`src/rtl/decode_fetch_queue_if.sv`:
```
// Handshake bundle between fetch, the IF/ID instruction queue and decode.
// The queue uses the slave modport and the fetch/decode side uses master.
interface decode_fetch_queue_if #(
    parameter int unsigned WORD_W = 32,
    parameter int unsigned DEPTH  = 4
);
    localparam int unsigned CNT_W = $clog2(DEPTH) + 1;

    logic              ihit;
    logic [WORD_W-1:0] instr_in;
    logic [WORD_W-1:0] npc_in;
    logic              in_ready;
    logic              stall;
    logic              flush;
    logic              out_valid;
    logic [WORD_W-1:0] instr_out;
    logic [WORD_W-1:0] npc_out;
    logic [4:0]        rs;
    logic [4:0]        rt;
    logic [4:0]        rd;
    logic [WORD_W-1:0] shamt;
    logic [15:0]       imm16;
    logic              halt;
    logic [CNT_W-1:0]  count;

    modport master (
        output ihit, instr_in, npc_in, stall, flush,
        input  in_ready, out_valid, instr_out, npc_out,
               rs, rt, rd, shamt, imm16, halt, count
    );

    modport slave (
        input  ihit, instr_in, npc_in, stall, flush,
        output in_ready, out_valid, instr_out, npc_out,
               rs, rt, rd, shamt, imm16, halt, count
    );
endinterface

```
`src/rtl/decode_fetch_queue.sv`:
```
// DEPTH-entry instruction FIFO at the IF/ID boundary: buffers {instr, nPC},
// presents the head with fields pre-split, with stall, flush and sticky halt.
module decode_fetch_queue #(
    parameter int unsigned WORD_W = 32,
    parameter int unsigned DEPTH  = 4
) (
    input logic                CLK,
    input logic                nRST,
    decode_fetch_queue_if.slave dfq
);
    localparam int unsigned CNT_W = $clog2(DEPTH) + 1;
    localparam int unsigned PTR_W = $clog2(DEPTH);
    localparam logic [CNT_W-1:0] FULL = CNT_W'(DEPTH);
    localparam logic [5:0] HALT_OP = 6'h3F;

    logic [WORD_W-1:0] instr_mem_q [DEPTH];
    logic [WORD_W-1:0] npc_mem_q   [DEPTH];

    logic [PTR_W-1:0] wr_ptr_q, wr_ptr_d;
    logic [PTR_W-1:0] rd_ptr_q, rd_ptr_d;
    logic [CNT_W-1:0] count_q, count_d;
    logic             halt_q, halt_d;

    logic              in_ready;
    logic              out_valid;
    logic              push;
    logic              pop;
    logic [WORD_W-1:0] head_instr;

    // Readiness comes from the current count only, so a full queue that pops
    // this cycle still refuses the concurrent push.
    assign in_ready  = (count_q != FULL) && !halt_q;
    assign out_valid = (count_q != '0);
    assign push      = dfq.ihit && in_ready && !dfq.flush;
    assign pop       = out_valid && !dfq.stall && !dfq.flush;

    always_comb begin
        wr_ptr_d = wr_ptr_q;
        rd_ptr_d = rd_ptr_q;
        count_d  = count_q;
        halt_d   = halt_q;
        if (dfq.flush) begin
            count_d  = '0;
            rd_ptr_d = wr_ptr_q;
            halt_d   = 1'b0;
        end else begin
            if (push) begin
                wr_ptr_d = wr_ptr_q + 1'b1;
                if (dfq.instr_in[31:26] == HALT_OP) begin
                    halt_d = 1'b1;
                end
            end
            if (pop) begin
                rd_ptr_d = rd_ptr_q + 1'b1;
            end
            if (push && !pop) begin
                count_d = count_q + 1'b1;
            end else if (pop && !push) begin
                count_d = count_q - 1'b1;
            end
        end
    end

    always_ff @(posedge CLK) begin
        if (!nRST) begin
            wr_ptr_q <= '0;
            rd_ptr_q <= '0;
            count_q  <= '0;
            halt_q   <= 1'b0;
        end else begin
            wr_ptr_q <= wr_ptr_d;
            rd_ptr_q <= rd_ptr_d;
            count_q  <= count_d;
            halt_q   <= halt_d;
        end
    end

    always_ff @(posedge CLK) begin
        if (nRST && push) begin
            instr_mem_q[wr_ptr_q] <= dfq.instr_in;
            npc_mem_q[wr_ptr_q]   <= dfq.npc_in;
        end
    end

    // Empty queue reads as a NOP with nPC 0, like the old cleared latch.
    assign head_instr    = out_valid ? instr_mem_q[rd_ptr_q] : '0;
    assign dfq.instr_out = head_instr;
    assign dfq.npc_out   = out_valid ? npc_mem_q[rd_ptr_q] : '0;
    assign dfq.rs        = head_instr[25:21];
    assign dfq.rt        = head_instr[20:16];
    assign dfq.rd        = head_instr[15:11];
    assign dfq.shamt     = {{(WORD_W-5){1'b0}}, head_instr[10:6]};
    assign dfq.imm16     = head_instr[15:0];
    assign dfq.in_ready  = in_ready;
    assign dfq.out_valid = out_valid;
    assign dfq.halt      = halt_q;
    assign dfq.count     = count_q;
endmodule

```
`src/flat_wrapper.sv`:
```
// flat-port wrapper written by rule: the top's interface ports become plain ports
module decode_fetch_queue_flat 
#(
    parameter int unsigned WORD_W = 32,
    parameter int unsigned DEPTH  = 4
)
  (CLK, nRST, dfq_ihit, dfq_instr_in, dfq_npc_in, dfq_stall, dfq_flush, dfq_in_ready, dfq_out_valid, dfq_instr_out, dfq_npc_out, dfq_rs, dfq_rt, dfq_rd, dfq_shamt, dfq_imm16, dfq_halt, dfq_count);
  decode_fetch_queue_if #(.WORD_W(WORD_W), .DEPTH(DEPTH)) dfq_i ();
  input logic CLK;
  input logic nRST;
  input wire logic [$bits(dfq_i.ihit)-1:0] dfq_ihit;
  input wire logic [$bits(dfq_i.instr_in)-1:0] dfq_instr_in;
  input wire logic [$bits(dfq_i.npc_in)-1:0] dfq_npc_in;
  input wire logic [$bits(dfq_i.stall)-1:0] dfq_stall;
  input wire logic [$bits(dfq_i.flush)-1:0] dfq_flush;
  output wire logic [$bits(dfq_i.in_ready)-1:0] dfq_in_ready;
  output wire logic [$bits(dfq_i.out_valid)-1:0] dfq_out_valid;
  output wire logic [$bits(dfq_i.instr_out)-1:0] dfq_instr_out;
  output wire logic [$bits(dfq_i.npc_out)-1:0] dfq_npc_out;
  output wire logic [$bits(dfq_i.rs)-1:0] dfq_rs;
  output wire logic [$bits(dfq_i.rt)-1:0] dfq_rt;
  output wire logic [$bits(dfq_i.rd)-1:0] dfq_rd;
  output wire logic [$bits(dfq_i.shamt)-1:0] dfq_shamt;
  output wire logic [$bits(dfq_i.imm16)-1:0] dfq_imm16;
  output wire logic [$bits(dfq_i.halt)-1:0] dfq_halt;
  output wire logic [$bits(dfq_i.count)-1:0] dfq_count;
  assign dfq_i.ihit = dfq_ihit;
  assign dfq_i.instr_in = dfq_instr_in;
  assign dfq_i.npc_in = dfq_npc_in;
  assign dfq_i.stall = dfq_stall;
  assign dfq_i.flush = dfq_flush;
  assign dfq_in_ready = dfq_i.in_ready;
  assign dfq_out_valid = dfq_i.out_valid;
  assign dfq_instr_out = dfq_i.instr_out;
  assign dfq_npc_out = dfq_i.npc_out;
  assign dfq_rs = dfq_i.rs;
  assign dfq_rt = dfq_i.rt;
  assign dfq_rd = dfq_i.rd;
  assign dfq_shamt = dfq_i.shamt;
  assign dfq_imm16 = dfq_i.imm16;
  assign dfq_halt = dfq_i.halt;
  assign dfq_count = dfq_i.count;
  decode_fetch_queue #(.WORD_W(WORD_W), .DEPTH(DEPTH)) u_core (.CLK(CLK), .nRST(nRST), .dfq(dfq_i));
endmodule
```
`config.mk`:
```
export PLATFORM = asap7
export DESIGN_NAME = decode_fetch_queue_flat
export DESIGN_NICKNAME = d
export VERILOG_FILES = /design/src/rtl/decode_fetch_queue_if.sv /design/src/rtl/decode_fetch_queue.sv /design/src/flat_wrapper.sv
export SDC_FILE = /design/constraint.sdc
export NUM_CORES = 1
export LEC_CHECK = 0
export BUFFER_PORTS_ARGS = -buffer_cell BUFx2_ASAP7_75t_R
export CORE_ASPECT_RATIO = 1.2
export CORE_MARGIN = 1.2
export CORE_UTILIZATION = 58
export CORNER = TC
export CTS_CLUSTER_SIZE = 14
export DETAILED_ROUTE_END_ITERATION = 8
export PLACE_DENSITY = 0.82
export SETUP_SLACK_MARGIN = 15.0
export SYNTH_ARGS = -nofsm -noshare
export SYNTH_HDL_FRONTEND = slang
export SYNTH_SLANG_ARGS = --single-unit
```
`constraint.sdc`:
```
# times in ps, capacitances in fF
create_clock -name CLK -period 280 [get_ports CLK]
set_input_delay 14 -clock CLK [delete_from_list [all_inputs] [get_ports CLK]]
set_output_delay 14 -clock CLK [all_outputs]
set_load 1 [all_outputs]
```
==> run summary, run 1 <==
Rel. slew slack: 73.66%
Length of the first detailed-routing pass in iterations: 4
First-pass GRT wire length: 6.467 mm
Clock sink count: 266
Row count: 72
Final hold vios: 0
Total track usage: 11.71%
Global route hottest layer: M2
Worst setup margin: -82.30 ps
Tcrit/Tclk final: 129.4%
Worst-skew pair later-pin latency: 103 ps
Post-Syn Area: 186.3 um^2
CTS Buf Count: 30
Grt M2 use: 25.91%
Yosys cell types: 27
CP Cell Sequence: BUFx6f, BUFx12f, BUFx4, NAND2x1, OA211x2, OA21x2, BUFx3
Initial core utilization: 58.77%
Critical path type: reg -> out
Startpoint types: flop
Placed cells: 1,674
Drt drc: 0
Port Buf Inserts: 174
Outcome: finished with violations
Synth top area cells: DFFHQNx1 (42%), NAND2x1 (12%), OA21x2 (11%), OA211x2 (8.1%), AO21x2 (6.1%)
Post-synthesis sequential area ratio: 41.63%
DRT iter0 DRCs: 321
Layout Utilization: 79.70%
DR vias: 15,160
Core area: 317.0 um^2
WP data required: 266 ps
Total power: 3.602 mW
Max Freq: 2760 MHz
Clock transition at path regs: 17 ps
Ant. Diodes: 0
H-Tree Depth: 1
Worst setup EP type: output port
Top fanout value on the critical path: 6
Vias in the first global route: 13,380
Die width: 18.76 um
Drt wl/cell: 2.378 um
Largest area contributor in the netlist: DFFHQNx1
Grt ovf: 0
Share of post-route cells with drive strength above 1: 61.81%
Synth top area share: 41.63%
Final Skew: 6.001 ps
Die span in y: 22.03 um
Fin crit period: 362.3 ps
Count of state elements after synthesis: 266
Max incr delay on CP: 78 ps
Slowest cell on crit path: DFFHQNx3
Cell Pwr Density: 14,250 mW/mm^2
Via density: 7.146
Largest net degree at the start of global routing: 67
Gate Count Post-Synth: 1,451
Die Footprint: 413.4 um^2
GPL Wtd Cong: 0.5386
Synth top cells by count: DFFHQNx1 (266), NAND2x1 (260), OA21x2 (197)
Non-filler cells, final: 2,121
Nets: 2,022
M4 Usage GRT: 2.427%
Async S/R FF share, synth: 0%
Total wire length: 5.043 mm
Clk buf depth: 3
Worst min-delay path class: in -> reg
CTS root buffer: BUFx4
Peak VDD IR: 8034 uV
Post-DP Area: 194.8 um^2
Synthesis-to-finish area growth: 35.61%
M3 Usage GRT: 25.40%
Final instance area: 252.7 um^2
CTS tree: done
ANT nets after route: 0
MaxCap Viol Count: 0
Final Setup Violations: 358
Mapped Avg Cell Area: 0.1284 um^2
Main synth FF type: DFFHQNx1
Slew Limit Fails: 0
Failing checks: setup timing
Slew of the pin with the lowest slew margin: 84.28 ps
Cell with the most instances after synthesis: DFFHQNx1
Synth warn: 1
RSZ-0062 raised after global routing: yes
# IOs: 202
CP arrival: 348 ps
Hpwl dp: 2.248 mm
Cell leakage power: 285.6 nW
stage by stage:
step	TNS, ps	setup slack, ps	hold slack [ps]
floorplan	0	12.62	21.02
global placement	0	15.21	44.32
detailed placement	0	8.761	44.21
CTS	-7551	-78.29	0.5626
global route	-14733	-95.43	-1.042
finish	-12073	-82.30	5.064
sequential cells by signal, summed over array words and instances, names as in the netlist, named ones only:
name / count
u_core.dfq.halt: 1
u_core.dfq.count: 3
u_core.npc_mem_q: 128
u_core.rd_ptr_q: 2
u_core.instr_mem_q: 128
u_core.wr_ptr_q: 2
critical path, delay by kind of cell, from the launching register on:
family	cells	cell delay (ps)
buffers and inverters	4	97
DFF	1	78
AOI/OAI and AO/OA	2	52
and+or+nand+nor	1	13
logic make-up after synthesis:
family          share of synthesized area (%)
compound gates                          26.24
simple gates                            19.60
buf+inv                                 12.17
other cells                           0.02347
xor+xnor                               0.3443
flops                                   41.63
area by class of cell:
cell class                      instances  area (um^2)
Tie cell                               27        1.181
Inverter                              139        6.211
Sequential cell                       266        77.61
Tap cell                              144        4.199
Fill cell                            1111        64.34
Multi-Input combinational cell        877        91.68
Clock buffer                           56        7.596
Timing Repair Buffer                  612        64.21
repair_timing:
item                                    in CTS  in global routing
endpoints found under the setup margin     247                361
gates resized for setup                     75                282
hold endpoints to repair                   266                  1
setup buffers                               18                 28
hold buffers                               275                  1
gates cloned                                11                 59
pin swaps                                   39                 66
layout by cell type, fill, tap and decap left out, drive strengths merged:
cell type and instances:
AOI21 4, OR3 2, NOR2 129, OR4 3
OA21 197, NAND2 260, BUF 668, OAI21 2
AND3 3, AO21 129, OR5 2, AND2 7
INV 139, XOR2 1, TIELO 27, DFFHQN 266
AND5 3, OA211 130, XNOR2 3, AND4 2
power breakdown:
group | switching, mW | internal, mW
combinational | 0.337 | 0.645
sequential | 0.220 | 1.51
clock | 0.399 | 0.485
per-layer routing:
metal  routed length (um)  up-vias  part of all wire [%]
M1                      -     5666                     -
M2                   1612     8132                    32
M3                   2612     1175                    52
M4                    639      183                    13
M5                    180        0                   3.6
M6                      0        0                     0
M7                      0        -                     0
worst paths after layout:
check                                  from  cells after the start  slack, ps                         to
setup / recovery                       flop                      7        -82               dfq_imm16[4]
setup reg to reg        u_core.dfq.count[2]                     11        -39    u_core.npc_mem_q[1][15]
hold reg to reg   u_core.instr_mem_q[2][14]                      2         66  u_core.instr_mem_q[2][14]
hold / removal              dfq_instr_in[6]                      6          5   u_core.instr_mem_q[0][6]
No activity file was read; power rests on OpenSTA's default activity.
==> run 2: changes to the inputs <==
--- a/config.mk
+++ b/config.mk
@@ -12,7 +12,9 @@
 export CORNER = TC
 export CTS_CLUSTER_SIZE = 14
 export DETAILED_ROUTE_END_ITERATION = 8
+export GPL_TIMING_DRIVEN = 0
 export PLACE_DENSITY = 0.82
+export REMOVE_ABC_BUFFERS = 1
 export SETUP_SLACK_MARGIN = 15.0
 export SYNTH_ARGS = -nofsm -noshare
 export SYNTH_HDL_FRONTEND = slang
==> run 2 against run 1 <==
  * The flow still finishes with violations (setup timing)
  * Count of clock-buffer cells in the layout decreased by 3
  * Fmax decreased by 1.6%
  * Via count decreased by 2.0%
  * Clock skew increased by 2.1 ps
  * Critical path depth decreased by 2
  * Die area unchanged
  * Register-to-register slack got worse by 34 ps
  * Critical endpoint is now dfq_rd[3]
  * Sequential share of layout area increased by 0.72 points
  * Critical path type unchanged
  * Worst setup slack got worse by 5.9 ps
==> run summary, run 2 (synthesized netlist as in run 1, its figures left out) <==
First-pass GRT wire length: 6.313 mm
Share of post-route cells with drive strength above 1: 59.63%
Die Footprint: 413.4 um^2
Die width: 18.76 um
# IOs: 202
Final hold vios: 0
Most frequent cells in the layout: BUFx2 (435), DFFHQNx1 (264), NAND2x1 (245)
Cell leakage power: 274.8 nW
Cell Pwr Density: 14,360 mW/mm^2
Final instance area: 246.9 um^2
Clk buf depth: 3
Fin crit period: 368.2 ps
Slew Limit Fails: 0
Total power: 3.546 mW
Port Buf Inserts: 174
Drt drc: 0
Peak VDD IR: 8368 uV
Startpoint types: flop
Synthesis-to-finish area growth: 32.51%
Largest net degree at the start of global routing: 32
CTS root buffer: BUFx4
Multi-input logic area: 89.40 um^2
Top fanout value on the critical path: 30
Die span in y: 22.03 um
CTS Buf Count: 30
Layout filler cell count: 1,188
Worst setup margin: -88.23 ps
Initial core utilization: 58.77%
DR vias: 14,860
CTS tree: done
Core area: 317.0 um^2
Grt ovf: 0
Final Skew: 8.074 ps
Critical path type: reg -> out
Vias in the first global route: 13,370
Worst setup EP type: output port
Length of the first detailed-routing pass in iterations: 4
Hpwl dp: 2.236 mm
RSZ-0062 raised after global routing: yes
Drt wl/cell: 2.262 um
Layout Utilization: 77.88%
MaxCap Viol Count: 0
FF/Latch Area: 77.62 um^2
Row count: 72
ANT nets after route: 0
Worst-skew pair later-pin latency: 104 ps
DRT M2 WL: 1.526 mm
H-Tree Depth: 1
Total track usage: 11.47%
Via density: 7.016
Rel. slew slack: 64.63%
Worst min-delay path class: in -> reg
Worst slack, placed: -104.8 ps
Fin Setup TNS: -20,681 ps
Slew of the pin with the lowest slew margin: 113.2 ps
Max Freq: 2716 MHz
Outcome: finished with violations
Clock sink count: 266
Clock transition at path regs: 18 ps
Most common cell after layout, fill and taps aside: BUFx2
Total wire length: 4.791 mm
DRT iter0 DRCs: 291
WP data required: 266 ps
Nets: 2,020
CP arrival: 354 ps
Tcrit/Tclk final: 131.5%
Routed wl M4: 588 um
Final Setup Violations: 358
M3 wire length: 2.512 mm
Failing checks: setup timing
GPL Wtd Cong: 0.5264
Post-DP Area: 197.5 um^2
Ant. Diodes: 0
run 2: cell types whose count changed in the layout (fill, tap and decap cells not counted), moves of 5 or more:
| cell | before | now |
|---|---|---|
| BUFx4 | 11 | 6 |
| NAND2x2 | 53 | 15 |
| NAND2x1 | 207 | 245 |
| BUFx10 | 4 | 11 |
| BUFx3 | 120 | 97 |
| BUFx2 | 382 | 435 |
| BUFx12f | 46 | 31 |
| BUFx8 | 30 | 35 |
| BUFx16f | 14 | 19 |
| BUFx6f | 45 | 16 |
run 2: timing repair:
| item | 4_1_cts | 5_1_grt |
|---|---|---|
| endpoints found under the setup margin | 356 | 361 |
| pin swaps | 10 | 31 |
| gates cloned | 10 | 24 |
| setup buffers | 22 | 63 |
| gates resized for setup | 54 | 110 |
| endpoints found under the hold margin | 266 | 6 |
| hold buffers | 273 | 6 |
run 2: routing by layer:
layer	part of all wire [%]	vias up	GRT usage, %
M7	0	-	0
M6	0	0	0
M5	3.4	2	2.616
M4	12	176	2.684
M3	52	1118	25.24
M2	32	7899	24.81
M1	-	5665	-
run 2: layout make-up:
cell class	count	area share (%)
sequential	266	31.44
clock inverter	2	0.05905
tap	144	1.701
clock buffer	53	3.112
inverter	139	2.545
multi-input combinational	878	36.21
timing repair buffer	608	24.42
tie	27	0.4783
timing repair inverter	1	0.03543
run 2: final timing paths:
kind         depth (start not counted)                       end  slack (ps)               startpoint
min reg2reg                          2   u_core.npc_mem_q[2][10]          65  u_core.npc_mem_q[2][10]
max                                  5                 dfq_rd[3]         -88                     flop
max reg2reg                         10  u_core.instr_mem_q[2][3]         -73      u_core.dfq.count[1]
min                                  6   u_core.npc_mem_q[2][19]           5           dfq_npc_in[19]
run 2: critical path: stages, from the launching register on:
cell and delay [ps]:
DFFHQNx3 83, BUFx6f 34, BUFx16f 30, OA211x2 40
OA21x2 27, BUFx2 22
run 2: through the flow:
stage | std cells | hold WS, ps
final | 2118 | 5.235
after global routing | 2118 | -0.4139
after CTS | 2025 | 0.06570
after detailed placement | 1665 | 43.37
after global placement | 1627 | 43.92
after floorplan | 1309 | 21.02
run 2: power by group:
| part | internal [mW] | leakage [nW] | switching [mW] |
|---|---|---|---|
| combinational | 0.603 | 205 | 0.323 |
| clock | 0.506 | 10.2 | 0.401 |
| sequential | 1.51 | 59.3 | 0.198 |
==> run 3: changes to the inputs <==
--- a/config.mk
+++ b/config.mk
@@ -12,7 +12,7 @@
 export CORNER = TC
 export CTS_CLUSTER_SIZE = 14
 export DETAILED_ROUTE_END_ITERATION = 8
-export GPL_TIMING_DRIVEN = 0
+export GPL_TIMING_DRIVEN = 1
 export PLACE_DENSITY = 0.82
 export REMOVE_ABC_BUFFERS = 1
 export SETUP_SLACK_MARGIN = 15.0
==> run 3 against run 2 <==
  * The run still ends with setup timing unresolved
  * Critical path depth up 1
  * Count of clock-buffer cells in the layout down 4
  * Fmax up 5.0%
  * Combinational power down 2%
  * Wire length down 8.0%
  * Non-clock buffer count down 59
  * First-iteration DRC count up 10%
  * Sequential share of layout area up 1.3 points
  * Flip-flop and latch count unchanged
  * Cell count down 3.2%
  * Worst setup slack better by 17 ps
  * Power down 1.6%
  * Critical path type unchanged
==> run summary, run 3 (synthesized netlist as in run 1, its figures left out) <==
Fin Setup TNS: -7159 ps
Peak VDD IR: 7331 uV
Post-DP Area: 194.5 um^2
Initial core utilization: 58.77%
Tcrit/Tclk final: 125.3%
Clk buf depth: 3
Final Skew: 6.485 ps
Die width: 18.76 um
Slew of the pin with the lowest slew margin: 88.82 ps
Total wire length: 4.408 mm
Routed wl M4: 503 um
Share of post-route cells with drive strength above 1: 58.31%
Clock transition at path regs: 16 ps
GPL Wtd Cong: 0.5368
CP arrival: 337 ps
CTS root buffer: BUFx4
First-pass GRT wire length: 6.199 mm
Cell leakage power: 248.1 nW
Worst Reg-to-Reg Cells: 8
DRT iter0 DRCs: 320
M3 wire length: 2.233 mm
Worst setup EP type: output port
Worst hold start: dfq_instr_in[6]
Core area: 317.0 um^2
Rel. slew slack: 72.24%
Outcome: finished with violations
Max incr delay on CP: 84 ps
Grt ovf: 0
Port Buf Inserts: 174
CTS Buf Count: 30
Hold Crit Depth: 6
Min Hold Slack: 6.056 ps
Non-filler cells, final: 2,051
Worst-skew pair later-pin latency: 100 ps
Final Setup Violations: 252
Ant. Diodes: 0
Hpwl dp: 2.291 mm
Most common cell after layout, fill and taps aside: BUFx2
DRT M2 WL: 1.520 mm
Largest net degree at the start of global routing: 65
Slowest cell on crit path: DFFHQNx3
Synthesis-to-finish area growth: 27.12%
Vias in the first global route: 13,030
Slew Limit Fails: 0
ANT nets after route: 0
Critical Path Most Common Cell: BUFx12f
Cell Pwr Density: 14,720 mW/mm^2
Placed cells: 1,677
Drt drc: 0
RSZ-0062 raised after global routing: yes
Reg-to-reg startpoint: u_core.dfq.count[1]
Max Freq: 2851 MHz
H-Tree Depth: 1
Drt wl/cell: 2.149 um
Most frequent cells in the layout: BUFx2 (421), DFFHQNx1 (264), NAND2x1 (252)
R2R setup slack: -11 ps
Nets: 1,959
Worst setup margin: -70.80 ps
Top fanout value on the critical path: 28
Worst Hold Endpoint: u_core.instr_mem_q[0][6]
Die Footprint: 413.4 um^2
CP Cell Sequence: BUFx12f, BUFx12f, NAND2x1, OA211x2, OA21x2, BUFx2
DR vias: 14,200
Die span in y: 22.03 um
Clock sink count: 266
Final hold vios: 0
MaxCap Viol Count: 0
Total track usage: 11.07%
Failing checks: setup timing
RR Endpoint: u_core.instr_mem_q[1][17]
Worst min-delay path class: in -> reg
Final instance area: 236.9 um^2
Fin crit period: 350.8 ps
Startpoint types: flop
Length of the first detailed-routing pass in iterations: 4
Row count: 72
CTS tree: done
Delay-heaviest family, CP: flip-flops
WP data required: 266 ps
Crit path buffers/inverters: 3
Worst slack, placed: 7.508 ps
Critical path type: reg -> out
# IOs: 202
Via density: 6.922
run 3: tightest hold or removal path: cells and delay by family:
kind	cells	cell delay, ps
compound gates	1	21
buf+inv	5	87
run 3: final cells by class:
| type | instances | area [um^2] |
|---|---|---|
| Sequential cell | 266 | 77.61 |
| Clock buffer | 49 | 7.173 |
| Tie cell | 27 | 1.181 |
| Fill cell | 1343 | 80.16 |
| Tap cell | 144 | 4.199 |
| Multi-Input combinational cell | 877 | 89.39 |
| Inverter | 139 | 6.197 |
| Timing Repair Buffer | 549 | 51.12 |
run 3: routing by layer:
metal / vias to the layer above / part of all wire (%) / track usage, %
M7: - / 0 / 0
M6: 0 / 0 / 0
M5: 0 / 3.4 / 2.616
M4: 165 / 11 / 2.484
M3: 932 / 51 / 23.95
M2: 7566 / 34 / 24.47
M1: 5533 / - / -
run 3: stage by stage:
stage                     total power, mW  util [%]
final                               3.488     74.71
after global routing                3.577     74.71
after CTS                           3.416     71.18
after detailed placement            2.506     61.34
after global placement              2.493     61.34
after floorplan                     2.416         -
run 3: how the worst max path moves through the flow:
stage / to / startpoint / slack [ps] / cells past startpoint
global placement: u_core.instr_mem_q[2][10] / u_core.dfq.count[0] / 11 / 7
floorplan: dfq_imm16[10] / flop / -747 / 2
finish: dfq_instr_out[5] / flop / -71 / 6
CTS: dfq_imm16[15] / flop / -65 / 6
detailed placement: u_core.npc_mem_q[2][27] / u_core.dfq.count[0] / 8 / 7
global route: dfq_imm16[15] / flop / -81 / 6
run 3: repair_timing:
action / CTS / global route
endpoints found under the setup margin: 228 / 350
endpoints found under the hold margin: 266 / 1
hold buffers: 273 / 1
gates cloned: 3 / 24
gates resized for setup: 91 / 103
pin swaps: 9 / 29
setup buffers: 3 / 21
run 3: where the power goes:
| part | switching [mW] | internal (mW) | leakage [nW] |
|---|---|---|---|
| registers | 0.205 | 1.52 | 59.3 |
| logic | 0.314 | 0.598 | 179 |
| clock network | 0.387 | 0.468 | 9.36 |
